===== src/rtl/note_voice_allocator_pkg.sv =====
// rtl/note_voice_allocator_pkg.sv - shared widths and note request type for the voice allocator
package note_voice_allocator_pkg;

    localparam int NOTE_W = 6;
    localparam int DUR_W  = 6;
    localparam int META_W = 3;

    typedef logic [NOTE_W-1:0] note_t;
    typedef logic [DUR_W-1:0]  dur_t;
    typedef logic [META_W-1:0] meta_t;

    typedef struct packed {
        note_t note;
        meta_t meta;
        dur_t  dur;
    } note_req_t;

endpackage


===== src/rtl/note_voice_allocator_note_voice.sv =====
// rtl/note_voice_allocator_note_voice.sv - one voice slot: holds a note and counts its duration down in beats
module note_voice
    import note_voice_allocator_pkg::*;
(
    input  logic      clk_i,
    input  logic      rst_n_i,
    input  logic      flush_i,
    input  logic      load_i,
    input  logic      tick_i,
    input  note_req_t req_i,
    output logic      active_o,
    output note_t     note_o,
    output meta_t     meta_o,
    output dur_t      remaining_o,
    output logic      expiring_o
);

    logic  active_q, active_d;
    note_t note_q, note_d;
    meta_t meta_q, meta_d;
    dur_t  rem_q, rem_d;

    assign expiring_o = active_q & tick_i & (rem_q == dur_t'(1));

    // A load wins over expiry so a slot can hand over to a new note in one edge
    always_comb begin
        active_d = active_q;
        note_d   = note_q;
        meta_d   = meta_q;
        rem_d    = rem_q;
        if (flush_i) begin
            active_d = 1'b0;
            note_d   = '0;
            meta_d   = '0;
            rem_d    = '0;
        end else if (load_i) begin
            active_d = 1'b1;
            note_d   = req_i.note;
            meta_d   = req_i.meta;
            rem_d    = req_i.dur;
        end else if (expiring_o) begin
            active_d = 1'b0;
            note_d   = '0;
            meta_d   = '0;
            rem_d    = '0;
        end else if (active_q && tick_i) begin
            rem_d = rem_q - dur_t'(1);
        end
    end

    always_ff @(posedge clk_i or negedge rst_n_i) begin
        if (!rst_n_i) begin
            active_q <= 1'b0;
            note_q   <= '0;
            meta_q   <= '0;
            rem_q    <= '0;
        end else begin
            active_q <= active_d;
            note_q   <= note_d;
            meta_q   <= meta_d;
            rem_q    <= rem_d;
        end
    end

    assign active_o    = active_q;
    assign note_o      = note_q;
    assign meta_o      = meta_q;
    assign remaining_o = rem_q;

endmodule


===== src/rtl/note_voice_allocator.sv =====
// rtl/note_voice_allocator.sv - assigns incoming notes to voice slots, stealing the shortest-remaining voice when full
module note_voice_allocator
    import note_voice_allocator_pkg::*;
#(
    parameter int NUM_VOICES = 4
) (
    input  logic                         clk_i,
    input  logic                         rst_n_i,
    input  logic                         flush_i,
    input  logic                         play_i,
    input  logic                         beat_i,
    input  logic                         new_note_i,
    input  logic [NOTE_W-1:0]            note_i,
    input  logic [DUR_W-1:0]             duration_i,
    input  logic [META_W-1:0]            metadata_i,
    output logic [NUM_VOICES-1:0]        voice_active_o,
    output logic [NOTE_W*NUM_VOICES-1:0] voice_notes_o,
    output logic [META_W*NUM_VOICES-1:0] voice_meta_o,
    output logic                         note_done_o,
    output logic                         dropped_o
);

    localparam int IDX_W = (NUM_VOICES > 1) ? $clog2(NUM_VOICES) : 1;

    logic                  tick;
    logic                  req_ok;
    logic                  req_valid;
    note_req_t             req;
    logic [NUM_VOICES-1:0] active;
    logic [NUM_VOICES-1:0] expiring;
    logic [NUM_VOICES-1:0] free;
    logic [NUM_VOICES-1:0] load;
    dur_t                  remaining [NUM_VOICES];

    logic                  free_hit;
    logic [IDX_W-1:0]      free_idx;
    logic [IDX_W-1:0]      steal_idx;
    dur_t                  steal_rem;
    logic [IDX_W-1:0]      sel_idx;

    logic note_done_q, note_done_d;
    logic dropped_q, dropped_d;

    assign tick      = play_i & beat_i;
    assign req_ok    = (note_i != '0) && (duration_i != '0);
    assign req_valid = new_note_i & ~flush_i & req_ok;
    assign req       = '{note: note_i, meta: metadata_i, dur: duration_i};
    assign free      = ~active | expiring;

    for (genvar gi = 0; gi < NUM_VOICES; gi++) begin : g_voice
        note_voice u_voice (
            .clk_i       (clk_i),
            .rst_n_i     (rst_n_i),
            .flush_i     (flush_i),
            .load_i      (load[gi]),
            .tick_i      (tick),
            .req_i       (req),
            .active_o    (active[gi]),
            .note_o      (voice_notes_o[gi*NOTE_W +: NOTE_W]),
            .meta_o      (voice_meta_o[gi*META_W +: META_W]),
            .remaining_o (remaining[gi]),
            .expiring_o  (expiring[gi])
        );
    end

    // Stealing only happens when every slot is active, so all remaining values are live
    always_comb begin
        free_hit  = 1'b0;
        free_idx  = '0;
        for (int i = NUM_VOICES - 1; i >= 0; i--) begin
            if (free[i]) begin
                free_hit = 1'b1;
                free_idx = IDX_W'(i);
            end
        end
        steal_idx = '0;
        steal_rem = remaining[0];
        for (int i = 1; i < NUM_VOICES; i++) begin
            if (remaining[i] < steal_rem) begin
                steal_rem = remaining[i];
                steal_idx = IDX_W'(i);
            end
        end
        sel_idx = free_hit ? free_idx : steal_idx;
        load    = '0;
        for (int i = 0; i < NUM_VOICES; i++) begin
            load[i] = req_valid && (sel_idx == IDX_W'(i));
        end
    end

    assign note_done_d = (|expiring) & ~flush_i;
    assign dropped_d   = new_note_i & ~flush_i & ~req_ok;

    always_ff @(posedge clk_i or negedge rst_n_i) begin
        if (!rst_n_i) begin
            note_done_q <= 1'b0;
            dropped_q   <= 1'b0;
        end else begin
            note_done_q <= note_done_d;
            dropped_q   <= dropped_d;
        end
    end

    assign voice_active_o = active;
    assign note_done_o    = note_done_q;
    assign dropped_o      = dropped_q;

endmodule


===== config.mk =====
export PLATFORM = ihp-sg13g2
export DESIGN_NAME = note_voice_allocator
export DESIGN_NICKNAME = d
export VERILOG_FILES = /design/src/rtl/note_voice_allocator_pkg.sv /design/src/rtl/note_voice_allocator_note_voice.sv /design/src/rtl/note_voice_allocator.sv
export SDC_FILE = /design/constraint.sdc
export NUM_CORES = 1
export LEC_CHECK = 0
export BUFFER_PORTS_ARGS = -buffer_cell sg13g2_buf_4
export CAP_MARGIN = 20
export CORE_UTILIZATION = 45
export CTS_CLUSTER_DIAMETER = 80
export DETAILED_ROUTE_END_ITERATION = 7
export MAX_ROUTING_LAYER = Metal4
export PLACE_DENSITY = 0.74
export SYNTH_ARGS = -nofsm -noshare
export SYNTH_HDL_FRONTEND = slang
export SYNTH_SLANG_ARGS = --single-unit

===== constraint.sdc =====
create_clock -name clk_i -period 3.9 [get_ports clk_i]
set_clock_uncertainty 0.2 [all_clocks]
set_input_delay 0.78 -clock clk_i [delete_from_list [all_inputs] [get_ports clk_i]]
set_output_delay 0.78 -clock clk_i [all_outputs]
set_load 0.01 [all_outputs]

# After elaboration in Yosys (flattened, before gate mapping)
# Cells that the tools add are included.
# totals
reg_bits,66
in_bits,21
output_inout_bits,42
word_cells,136
# op_classes
addsub,4
magnitude_cmp,3
n_eq_ne,7
mux,66
n_bitwise,17
n_reduce_logical,21
# op_table
cell,count
two-way mux 6 bit,30
two-way mux 3 bit,12
"== test 6 x 1 -> 1 bit, second input constant",4
"subtractor 6 x 1 -> 6 bit, second input constant",4
less-than comparator 6 bit,3
two-way mux 1 bit,17
nonzero test 4 bit,4
two-way mux 2 bit,7
bitwise AND 1 bit,13
nonzero test 3 bit,4
nonzero test 6 bit,2
logical AND 1 bit,9
"== test 2 bit, second input constant",2
inverter 4 bit,1
bitwise OR 4 bit,1
OR reduction 4 bit,1
"== test 2 x 1 -> 1 bit, second input constant",1
logical NOT 2 bit,1
inverter 1 bit,2

# Depth between registers and ports, before layout
# Gate-level depths: netlist (run 1).
# logic_depth
word_depth,13
ltp_mapped,16
mapped_depth_nobuf,10

# Cells and area by module
# From an unflattened synthesis (run 1), not the netlist that was laid out.
# hier_totals
cells_unflattened,495
hier_area_um2,7232.4
# modules_own_cells
mod,n_inst,cells_per_inst,area_each_um2,seq_area_each_um2
note_voice,4,81,1387.7,783.8
note_voice_allocator,1,171,1681.7,98.0

# Worst setup path before layout (run 1)
# No wires, ideal clock.
# synth_timing
path_kind,input port to flip-flop
startpoint,in beat_i
endpoint,reg g_voice[2].u_voice.rem_q[3]
setup_time_ps,122
arrival_ps,2139
required_ps,3578
path_slack_ps,1439
stages,11
path_buffers,2
path_cell_list,and2_1 -> nand2_1 -> nor4_1 -> nand2b_1 -> nor2_1 -> nand4_1 -> nand3b_1 -> nor4_1 -> buf_4 -> buf_16 -> mux2_1
# synth_between
elab_chain_len,13
elab_cells_between_ends,26
classes_between,1 x eq/ne; 12 x mux; 10 x bitwise; 3 x reduce/logical
# synth_rtl
element,line_no,text
"start, declared",note_voice_allocator.sv:11,"input logic beat_i,"
bitwise AND 1 bit (*),note_voice_allocator.sv:44,assign tick = play_i & beat_i;
bitwise AND 1 bit (2 in series),note_voice_allocator_note_voice.sv:23,assign expiring_o = active_q & tick_i & (rem_q == dur_t'(1));
bitwise OR 4 bit,note_voice_allocator.sv:48,assign free = ~active | expiring;
two-way mux 2 bit / two-way mux 1 bit (equally long branches) (4 in series),note_voice_allocator.sv:71,if (free[i]) begin
two-way mux 2 bit,note_voice_allocator.sv:84,sel_idx = free_hit ? free_idx : steal_idx;
== test 2 bit,note_voice_allocator.sv:87,load[i] = req_valid && (sel_idx == IDX_W'(i));
logical AND 1 bit,note_voice_allocator.sv:87,
two-way mux 6 bit,note_voice_allocator_note_voice.sv:36,end else if (load_i) begin
two-way mux 6 bit,note_voice_allocator_note_voice.sv:31,if (flush_i) begin
"end signal, assigned",note_voice_allocator_note_voice.sv:61,rem_q <= rem_d;
"end, declared",note_voice_allocator_note_voice.sv:21,"dur_t rem_q, rem_d;"
# Mark *: on every way between the ends. The rest lies on a longest branch, timed or not.
# A chain may end at the register's enable or synchronous reset.

# Worst setup path after layout (run 1)
# layout_timing
startpoint,reg g_voice[0].u_voice.rem_q[2]
endpoint,reg g_voice[2].u_voice.note_q[4]
# layout_between
elab_chain_len,11
elab_cells_between_ends,19
classes_between,3 x order compare; 2 x eq/ne; 10 x mux; 2 x bitwise; 2 x reduce/logical
# layout_rtl
element,line_no,text
"start, declared",note_voice_allocator_note_voice.sv:21,
"start signal, assigned",note_voice_allocator_note_voice.sv:61,
less-than comparator 6 bit,note_voice_allocator.sv:79,if (remaining[i] < steal_rem) begin
two-way mux 6 bit,note_voice_allocator.sv:79,
less-than comparator 6 bit,note_voice_allocator.sv:79,
two-way mux 6 bit,note_voice_allocator.sv:79,
less-than comparator 6 bit,note_voice_allocator.sv:79,
two-way mux 2 bit,note_voice_allocator.sv:79,
two-way mux 2 bit (*),note_voice_allocator.sv:84,
== test 2 bit (*),note_voice_allocator.sv:87,
logical AND 1 bit (*),note_voice_allocator.sv:87,
two-way mux 6 bit,note_voice_allocator_note_voice.sv:36,
two-way mux 6 bit,note_voice_allocator_note_voice.sv:31,
"end signal, assigned",note_voice_allocator_note_voice.sv:59,note_q <= note_d;
"end, declared",note_voice_allocator_note_voice.sv:19,"note_t note_q, note_d;"
# Marks and branches as above.

==> results of run 1 <==
## stage by stage
stage | power (mW) | worst slack [ns] | cells | cell area (um^2)
finish | 1.766 | 0.6296 | 565 | 8872
global placement | 1.241 | 0.6981 | 534 | 8404
global route | 1.829 | 0.3647 | 565 | 8872
CTS | 1.769 | 0.6725 | 565 | 8872
floorplan | 1.203 | 1.439 | 476 | 7896
detailed placement | 1.249 | 0.5854 | 534 | 8404
## flip-flops by register name (all words and copies together) (netlist names)
signal and cells:
note_done_o 1, g_voice.u_voice.note_o 24, dropped_o 1, g_voice.u_voice.active_o 4
g_voice.u_voice.meta_o 12, g_voice.u_voice.remaining_o 24
## cells by family (layout without fill, tap and decap cells)
group | after synthesis | in the layout | synth area share [%]
mux | 61 | 61 | 14.02
compound gates | 68 | 68 | 9.095
flops | 66 | 66 | 40.95
simple gates | 202 | 202 | 22.91
buf+inv | 63 | 152 | 10.09
xor+xnor | 16 | 16 | 2.941
## tightest hold or removal path: stages, from the launching register on
cell and delay [ns]:
dfrbpq_1 0.18, and2_1 0.07, mux2_1 0.10
## where the power goes
group	internal, mW	switching [mW]
sequential	0.961	0.0221
combinational	0.119	0.142
clock	0.319	0.202
## worst min path at each step
stage	startpoint	endpoint	slack, ns	cells past startpoint
after CTS	g_voice[3].u_voice.active_o	g_voice[3].u_voice.active_o	0.19	2
after global routing	g_voice[3].u_voice.note_o[5]	g_voice[3].u_voice.note_o[5]	0.20	2
after global placement	g_voice[0].u_voice.note_o[4]	g_voice[0].u_voice.note_o[4]	0.18	2
after floorplan	g_voice[1].u_voice.active_o	g_voice[1].u_voice.active_o	0.11	2
final	g_voice[2].u_voice.note_o[2]	g_voice[2].u_voice.note_o[2]	0.19	2
after detailed placement	g_voice[3].u_voice.active_o	g_voice[3].u_voice.active_o	0.17	2
## metal layers
layer   routed length (um)  part of all wire, %  up-vias  track usage, %
Metal5                   0                    0        -               -
Metal4                 922                  5.6        0          0.5202
Metal3                7359                   45      121           12.57
Metal2                8041                   49     1720           20.20
Metal1                   -                    -     1842               -
## layout make-up
type	instances	area (um^2)	share of cell area, %
Clock buffer	17	391.9	4.417
Clock inverter	14	76.20	0.8589
Inverter	22	134.3	1.513
Multi-Input combinational cell	347	3866	43.58
Sequential cell	66	3233	36.44
Timing Repair Buffer	99	1170	13.19
## synthesized netlist by cell type, drive strengths merged (9+ instances only)
| library cell | number | area [um^2] |
|---|---|---|
| nand3 | 9 | 81.65 |
| and2 | 47 | 426.4 |
| nand2b | 9 | 81.65 |
| dfrbpq | 66 | 3233 |
| inv | 22 | 134.3 |
| a22oi | 9 | 97.64 |
| buf | 41 | 662.3 |
| a221oi | 13 | 188.7 |
| a21oi | 16 | 145.2 |
| xnor2 | 13 | 188.7 |
| o21ai | 26 | 235.9 |
| nand2 | 19 | 137.9 |
| nor3 | 9 | 81.65 |
| mux2 | 61 | 1107 |
| nor2 | 58 | 424.6 |
| nor2b | 16 | 152.4 |
==> metrics, run 1 <==
R2R setup slack about 0.63 ns; Worst R2R Start g_voice[0].u_voice.remaining_o[2]; share of layout cells above drive strength 1 roughly 15%; cells along the critical path buf_1, nand3b_1, nand2_1, a221oi_1, buf_1, or2_1, mux2_1, and2_1, a221oi_1, a221oi_1, nor4_1, buf_1, mux2_1; CTS buffer count 17; Post CTS Setup Buffer Count 0; Setup TNS 0 ns; Total GRT Usage 11.24%; initial antenna violation count 0; number of inserted diodes 0; cts hold-fix bufs 0; Worst setup SP type flip-flop; Worst path max stage delay 0.47 ns; Hold Crit Class reg2reg; CP Depth 13; Layout area overhead 12.36%; slowest cell on the critical path nor4_1; I/O pin count 63; most common cell after layout, fill and taps aside dfrbpq_1; Crit. End Element flip-flop; gpl congestion 0.6823; Post-Synthesis Cell Area 0.007896 mm^2; post-route antenna net violation count 0; max-fanout violation count 1; DP HPWL 13.04 mm; Post-synth top flop dfrbpq_1; post-layout util between 50 and 60%; r2r endpoint g_voice[2].u_voice.note_o[4]; violated checks max-fanout violations; Layout fillers between 900 and 1000; synth unique cells 34; die area roughly 0.028 mm^2; Critical Path RT approximately 3.9 ns; FP Rows 34; Starting Density approximately 47%; setup violators final 0; # DRC 0; Layout Nets ~570; syn_area_per_cell 16.59 um^2; WL/cell between 20 and 30 um; first drt pass iteration count 5; Least-Margin Pin Slew 0.5294 ns; FF-to-FF path depth 13; crit path DAT 3.28 ns; tap cells 0; RSZ-0062 raised after global routing false; final hold slack 0.1851 ns; sequential share of the synthesized area between 40% and 50%; Max Fanout on Critical Path 8; CTS Buffer Depth 2; CP top delay family simple AND/OR/NAND/NOR gates; largest net degree at the start of global routing 17; outcome finished with violations; worst setup path start g_voice[0].u_voice.remaining_o[2]; clk root buf buf_4; Fmax just over 0.3 GHz; Final Max Slew Viols 0; first-pass GRT wire length around 26 mm; overall routed net length around 16 mm; Gate Count Post-Synth roughly 480; TritonCTS clock tree built; Final Hold Viols 0; Die Y around 170 um; Rel. slew slack ~79%; Power Density approximately 200 mW/mm^2; Post-CTS Resized 0; Worst-Skew Late Latency 0.33 ns; core area 0.01696 mm^2; Die W between 150 and 200 um; drt initial violations 299; vias in the first global route 3792; Vias per Instance between 6 and 7; Leak 560.0 nW; MaxCap Viol Count 0; period utilization approximately 84%; final worst path period need 3.270 ns; yosys warns 1; # clock sinks 66; via count ~3700; Peak VDD IR around 1800 uV; Synthesized Nets just under 500; grt ovf 0; I/O Buffers 62; H-tree depth 4; Critical Path End g_voice[2].u_voice.note_o[4]; #FFs+latches synth 66; critical path class reg2reg; commonest non-fill, non-tap cells in the layout dfrbpq_1 (66), buf_4 (63), mux2_1 (61), nor2_1 (57), and2_1 (47); Worst-path clk slew 0.03 ns; WP buf/inv 3
Note: power is estimated with default switching activity, not from simulation.
==> run 2: changes to the inputs <==
clock period = 3.3 ns   (was 3.9 ns; I/O delays follow)
==> metrics, run 2 (synthesized netlist as in run 1, its figures left out) <==
outcome finished with violations; violated checks max-fanout violations; Hold Crit Class reg2reg; Comb pwr share 15.0% (+0.2 points); switching power 0.4364 mW (+19%); Critical Path RT 3.31 ns (-0.60 ns); CTS buffer count 17 (unchanged); r2r endpoint g_voice[3].u_voice.remaining_o[5]; I/O pin count 63 (unchanged); Starting Density 46.55% (unchanged); MaxCap Viol Count 0 (unchanged); setup violators final 0 (unchanged); routed wl Metal4 713 um (-23%); I/O Buffers 62 (unchanged); R2R setup slack 0.48 ns (-0.15 ns); # DRC 0 (unchanged); drt initial violations 252 (-16%); Vias per Instance 6.466 (-0.81%); Die Y 167.5 um (unchanged); Post CTS Setup Buffer Count 0 (unchanged); Worst R2R Start g_voice[0].u_voice.remaining_o[2]; post-route antenna net violation count 0 (unchanged); final worst path period need 2.821 ns (-0.4497 ns); pre-CTS setup slack 0.4841 ns (-0.1013 ns); crit path DAT 2.83 ns (-0.45 ns); DP HPWL 13.14 mm (+0.76%); Worst-Skew Late Latency 0.34 ns (about the same); Final Max Slew Viols 0 (unchanged); Hold Crit Start g_voice[3].u_voice.note_o[1]; tap cells 0 (unchanged); Rel. slew slack 86.24% (+7.4 points); final hold slack 0.1838 ns (-0.001311 ns); worst setup path start g_voice[0].u_voice.remaining_o[2]; final setup margin 0.4793 ns (-0.1503 ns); Final Non-Filler Cells 569 (+0.71%); post-layout util 52.58% (+0.28 points); Inst Count DP 538 (+0.75%); cts hold-fix bufs 0 (unchanged); # clock sinks 66 (unchanged); commonest non-fill, non-tap cells in the layout dfrbpq_1 (66), buf_4 (63), mux2_1 (61), nor2_1 (57), and2_1 (47); via count 3679 (-0.11%); Worst setup SP type flip-flop; WL/cell 28.89 um (about the same); share of layout cells above drive strength 1 15.64% (+0.24 points); clock share of power 29.5% (about the same); Layout area overhead 12.96%; die area 0.02804 mm^2 (unchanged); CTS Buffer Depth 2 (unchanged); Die W 167.5 um (unchanged); first-pass GRT wire length 26.10 mm (+1.5%); Leak 558.1 nW (-0.35%); grt ovf 0 (unchanged); first drt pass iteration count 4 (-1); period utilization 85.48% (+1.6 points); Crit. End Element flip-flop; wl on Metal2 8.482 mm (+5.5%); clk root buf buf_4; largest net degree at the start of global routing 17 (unchanged); internal power 1.657 mW (+18%); FF-to-FF path depth 12 (-1); vias in the first global route 3818 (+0.69%); Max Fanout on Critical Path 6 (-2); Total GRT Usage 11.42% (+0.18 points); Sw Ratio 20.84% (+0.11 points); max-fanout violation count 1 (unchanged); RSZ-0062 raised after global routing false; core area 0.01696 mm^2 (unchanged); overall routed net length 16.44 mm (+0.69%); Least-Margin Pin Slew 0.3450 ns (-0.1844 ns); most common cell after layout, fill and taps aside dfrbpq_1; Post-CTS Resized 0 (unchanged); H-tree depth 4 (unchanged); Peak VDD IR 3747 uV (+100%); Critical Path End g_voice[3].u_voice.remaining_o[5]; Setup TNS 0 ns (unchanged); Power Density 234.8 mW/mm^2 (+18%); gpl congestion 0.6582 (-3.5%); Metal3 WL post-DR 7.241 mm (-1.6%); critical path class reg2reg; FP Rows 34 (unchanged); Layout Nets 578 (+0.70%); initial antenna violation count 0 (unchanged); Fmax 0.3545 GHz (+16%); Worst-path clk slew 0.03 ns (about the same); number of inserted diodes 0 (unchanged); TritonCTS clock tree built; Flop pwr share 55.4% (-0.3 points); Final Hold Viols 0 (unchanged)
## run 2: layout make-up
type,instances,area [um^2]
Sequential cell,66,3233
Multi-Input combinational cell,347,3866
Fill cell,949,8045
Inverter,22,134.3
Clock inverter,14,76.20
Timing Repair Buffer,103,1217
Clock buffer,17,391.9
## run 2: worst min path at each step
stage | endpoint | slack [ns] | depth (start not counted)
global route | g_voice[1].u_voice.meta_o[1] | 0.20 | 2
floorplan | g_voice[1].u_voice.active_o | 0.11 | 2
finish | g_voice[3].u_voice.note_o[1] | 0.18 | 2
detailed placement | g_voice[3].u_voice.active_o | 0.17 | 2
CTS | g_voice[3].u_voice.active_o | 0.18 | 2
global placement | g_voice[3].u_voice.active_o | 0.17 | 2
## run 2: power groups by stage
stage | Clock, mW | Sequential [mW] | Combinational (mW)
detailed placement | 0 | 1.17 | 0.310
global route | 0.668 | 1.16 | 0.344
finish | 0.618 | 1.16 | 0.315
global placement | 0 | 1.17 | 0.303
floorplan | 0 | 1.16 | 0.260
CTS | 0.633 | 1.16 | 0.311
## run 2: critical path, cell delays in order (launching register included)
cell	delay [ns]
dfrbpq_1	0.23
buf_1	0.16
o21ai_1	0.17
a221oi_1	0.32
buf_1	0.20
or4_1	0.12
nand4_1	0.24
and3_1	0.17
a21o_1	0.11
a221oi_1	0.23
o21ai_1	0.17
buf_1	0.20
mux2_1	0.18
## run 2: layer usage
layer	part of all wire, %	vias to the layer above	GRT usage (%)
Metal5	0	-	-
Metal4	4.3	0	0.2601
Metal3	44	119	12.67
Metal2	52	1704	20.94
Metal1	-	1856	-
## run 2: metrics by stage
stage | instance area, um^2 | power, mW
floorplan | 7896 | 1.422
global placement | 8451 | 1.474
detailed placement | 8451 | 1.481
CTS | 8920 | 2.105
global route | 8920 | 2.175
finish | 8920 | 2.094
==> run 3: changes to the inputs <==
CTS_BUF_LIST = sg13g2_buf_8   (was unset)
CTS_CLUSTER_SIZE = 5   (was unset)
==> metrics, run 3 (synthesized netlist as in run 1, its figures left out) <==
outcome finished with violations; violated checks max-fanout violations; Vias per Instance 6.448 (-0.27%); max-fanout violation count 1 (unchanged); clk root buf buf_8; I/O Buffers 62 (unchanged); worst hold path depth 2 (unchanged); Layout Nets 578 (unchanged); Layout area overhead 13.07%; tap cells 0 (unchanged); WP buf/inv 3 (unchanged); Starting Density 46.55% (unchanged); DP HPWL 13.14 mm (unchanged); Metal3 usage 12.63% (-0.037 points); H-tree depth 4 (unchanged); CP top delay family compound AO/OA/AOI/OAI gates; final setup margin 0.4790 ns (-0.0003010 ns); overall routed net length 16.38 mm (-0.35%); final worst path period need 2.821 ns (+0.0003010 ns); first-pass GRT wire length 26.09 mm (about the same); drt initial violations 230 (-8.7%); vias in the first global route 3820 (+0.052%); Worst-Skew Late Latency 0.23 ns (-0.11 ns); initial antenna violation count 0 (unchanged); Hold Crit Class reg2reg; setup violators final 0 (unchanged); TritonCTS clock tree built; Final Max Slew Viols 0 (unchanged); FP Rows 34 (unchanged); via count 3669 (-0.27%); Least-Margin Pin Slew 0.3452 ns (+0.0001657 ns); Critical Path RT 3.21 ns (-0.10 ns); crit path DAT 2.73 ns (-0.10 ns); Rel. slew slack 86.23% (about the same); Leak 558.0 nW (about the same); largest net degree at the start of global routing 17 (unchanged); slowest cell on the critical path a221oi_1; Die W 167.5 um (unchanged); Power Density 235.6 mW/mm^2 (+0.37%); Peak VDD IR 2485 uV (-34%); I/O pin count 63 (unchanged); pre-CTS setup slack 0.4841 ns (unchanged); number of inserted diodes 0 (unchanged); cts hold-fix bufs 0 (unchanged); CP Depth 12 (unchanged); share of layout cells above drive strength 1 15.64% (unchanged); Worst path max stage delay 0.32 ns (about the same); gpl congestion 0.6582 (unchanged); Die Y 167.5 um (unchanged); cells along the critical path buf_1, o21ai_1, a221oi_1, buf_1, or4_1, nand4_1, and3_1, a21o_1, a221oi_1, o21ai_1, buf_1, mux2_1; Final Hold Viols 0 (unchanged); WL/cell 28.79 um (-0.35%); Post-CTS Resized 0 (unchanged); Metal2 usage 20.95% (about the same); Crit. End Element flip-flop; Total GRT Usage 11.41% (about the same); Max Fanout on Critical Path 7 (+1); Worst-path clk slew 0.03 ns (about the same); die area 0.02804 mm^2 (unchanged); commonest non-fill, non-tap cells in the layout dfrbpq_1 (66), buf_4 (62), mux2_1 (61), nor2_1 (57), and2_1 (47); # clock sinks 66 (unchanged); core area 0.01696 mm^2 (unchanged); Post CTS Setup Buffer Count 0 (unchanged); Setup TNS 0 ns (unchanged); post-layout util 52.63% (+0.053 points); first drt pass iteration count 5 (+1); Metal4 track demand over resource 0.2601% (unchanged); grt ovf 0 (unchanged); RSZ-0062 raised after global routing false; CP dominant cell by count buf_1; MaxCap Viol Count 0 (unchanged); Fmax 0.3545 GHz (about the same); FF-to-FF path depth 12 (unchanged); GRT busiest layer Metal2; CTS Buffer Depth 2 (unchanged); Worst setup SP type flip-flop; period utilization 85.48% (about the same); # DRC 0 (unchanged); post-route antenna net violation count 0 (unchanged); critical path class reg2reg; CTS buffer count 17 (unchanged); most common cell after layout, fill and taps aside dfrbpq_1
-- run 3: cell count changes in the layout (fill, tap and decap cells not counted) --
| cell | change |
|---|---|
| buf_8 | +1 |
| buf_4 | -1 |
-- run 3: worst min-delay path: stages, from the launching register on --
cell and delay [ns]:
dfrbpq_1 0.19, o21ai_1 0.09, o21ai_1 0.06
-- run 3: per-layer routing --
layer / up-vias / wire length [um]
Metal1: 1856 / -
Metal2: 1703 / 8396
Metal3: 110 / 7223
Metal4: 0 / 761
Metal5: - / 0
-- run 3: per-stage QoR --
step	total power, mW	area, um^2	hold WS [ns]	cells
after floorplan	1.422	7896	0.1122	476
after global placement	1.474	8451	0.1707	538
after detailed placement	1.481	8451	0.1711	538
after CTS	2.115	8929	0.1813	569
after global routing	2.184	8929	0.1984	569
final	2.104	8929	0.1820	569
-- run 3: layout make-up --
cell class / count / area (um^2)
fill: 947 / 8036
clock buffer: 17 / 401.0
sequential: 66 / 3233
timing repair buffer: 103 / 1217
multi-input combinational: 347 / 3866
clock inverter: 14 / 76.20
inverter: 22 / 134.3
-- run 3: final timing paths --
check	from	end	slack (ns)
hold / removal	g_voice[3].u_voice.active_o	g_voice[3].u_voice.active_o	0.18
setup reg to reg	g_voice[0].u_voice.remaining_o[2]	g_voice[1].u_voice.meta_o[2]	0.48
hold reg to reg	g_voice[3].u_voice.active_o	g_voice[3].u_voice.active_o	0.18
setup / recovery	g_voice[0].u_voice.remaining_o[2]	g_voice[1].u_voice.meta_o[2]	0.48
max in group asynchronous	rst_n_i	g_voice[2].u_voice.remaining_o[0]	1.69
min in group asynchronous	rst_n_i	g_voice[3].u_voice.note_o[5]	0.43
-- run 3: where the power goes --
group | internal [mW] | total, mW | switching (mW)
registers | 1.14 | 1.16 | 0.0252
logic | 0.144 | 0.315 | 0.171
clock network | 0.387 | 0.627 | 0.240
total | 1.67 | 2.10 | 0.436
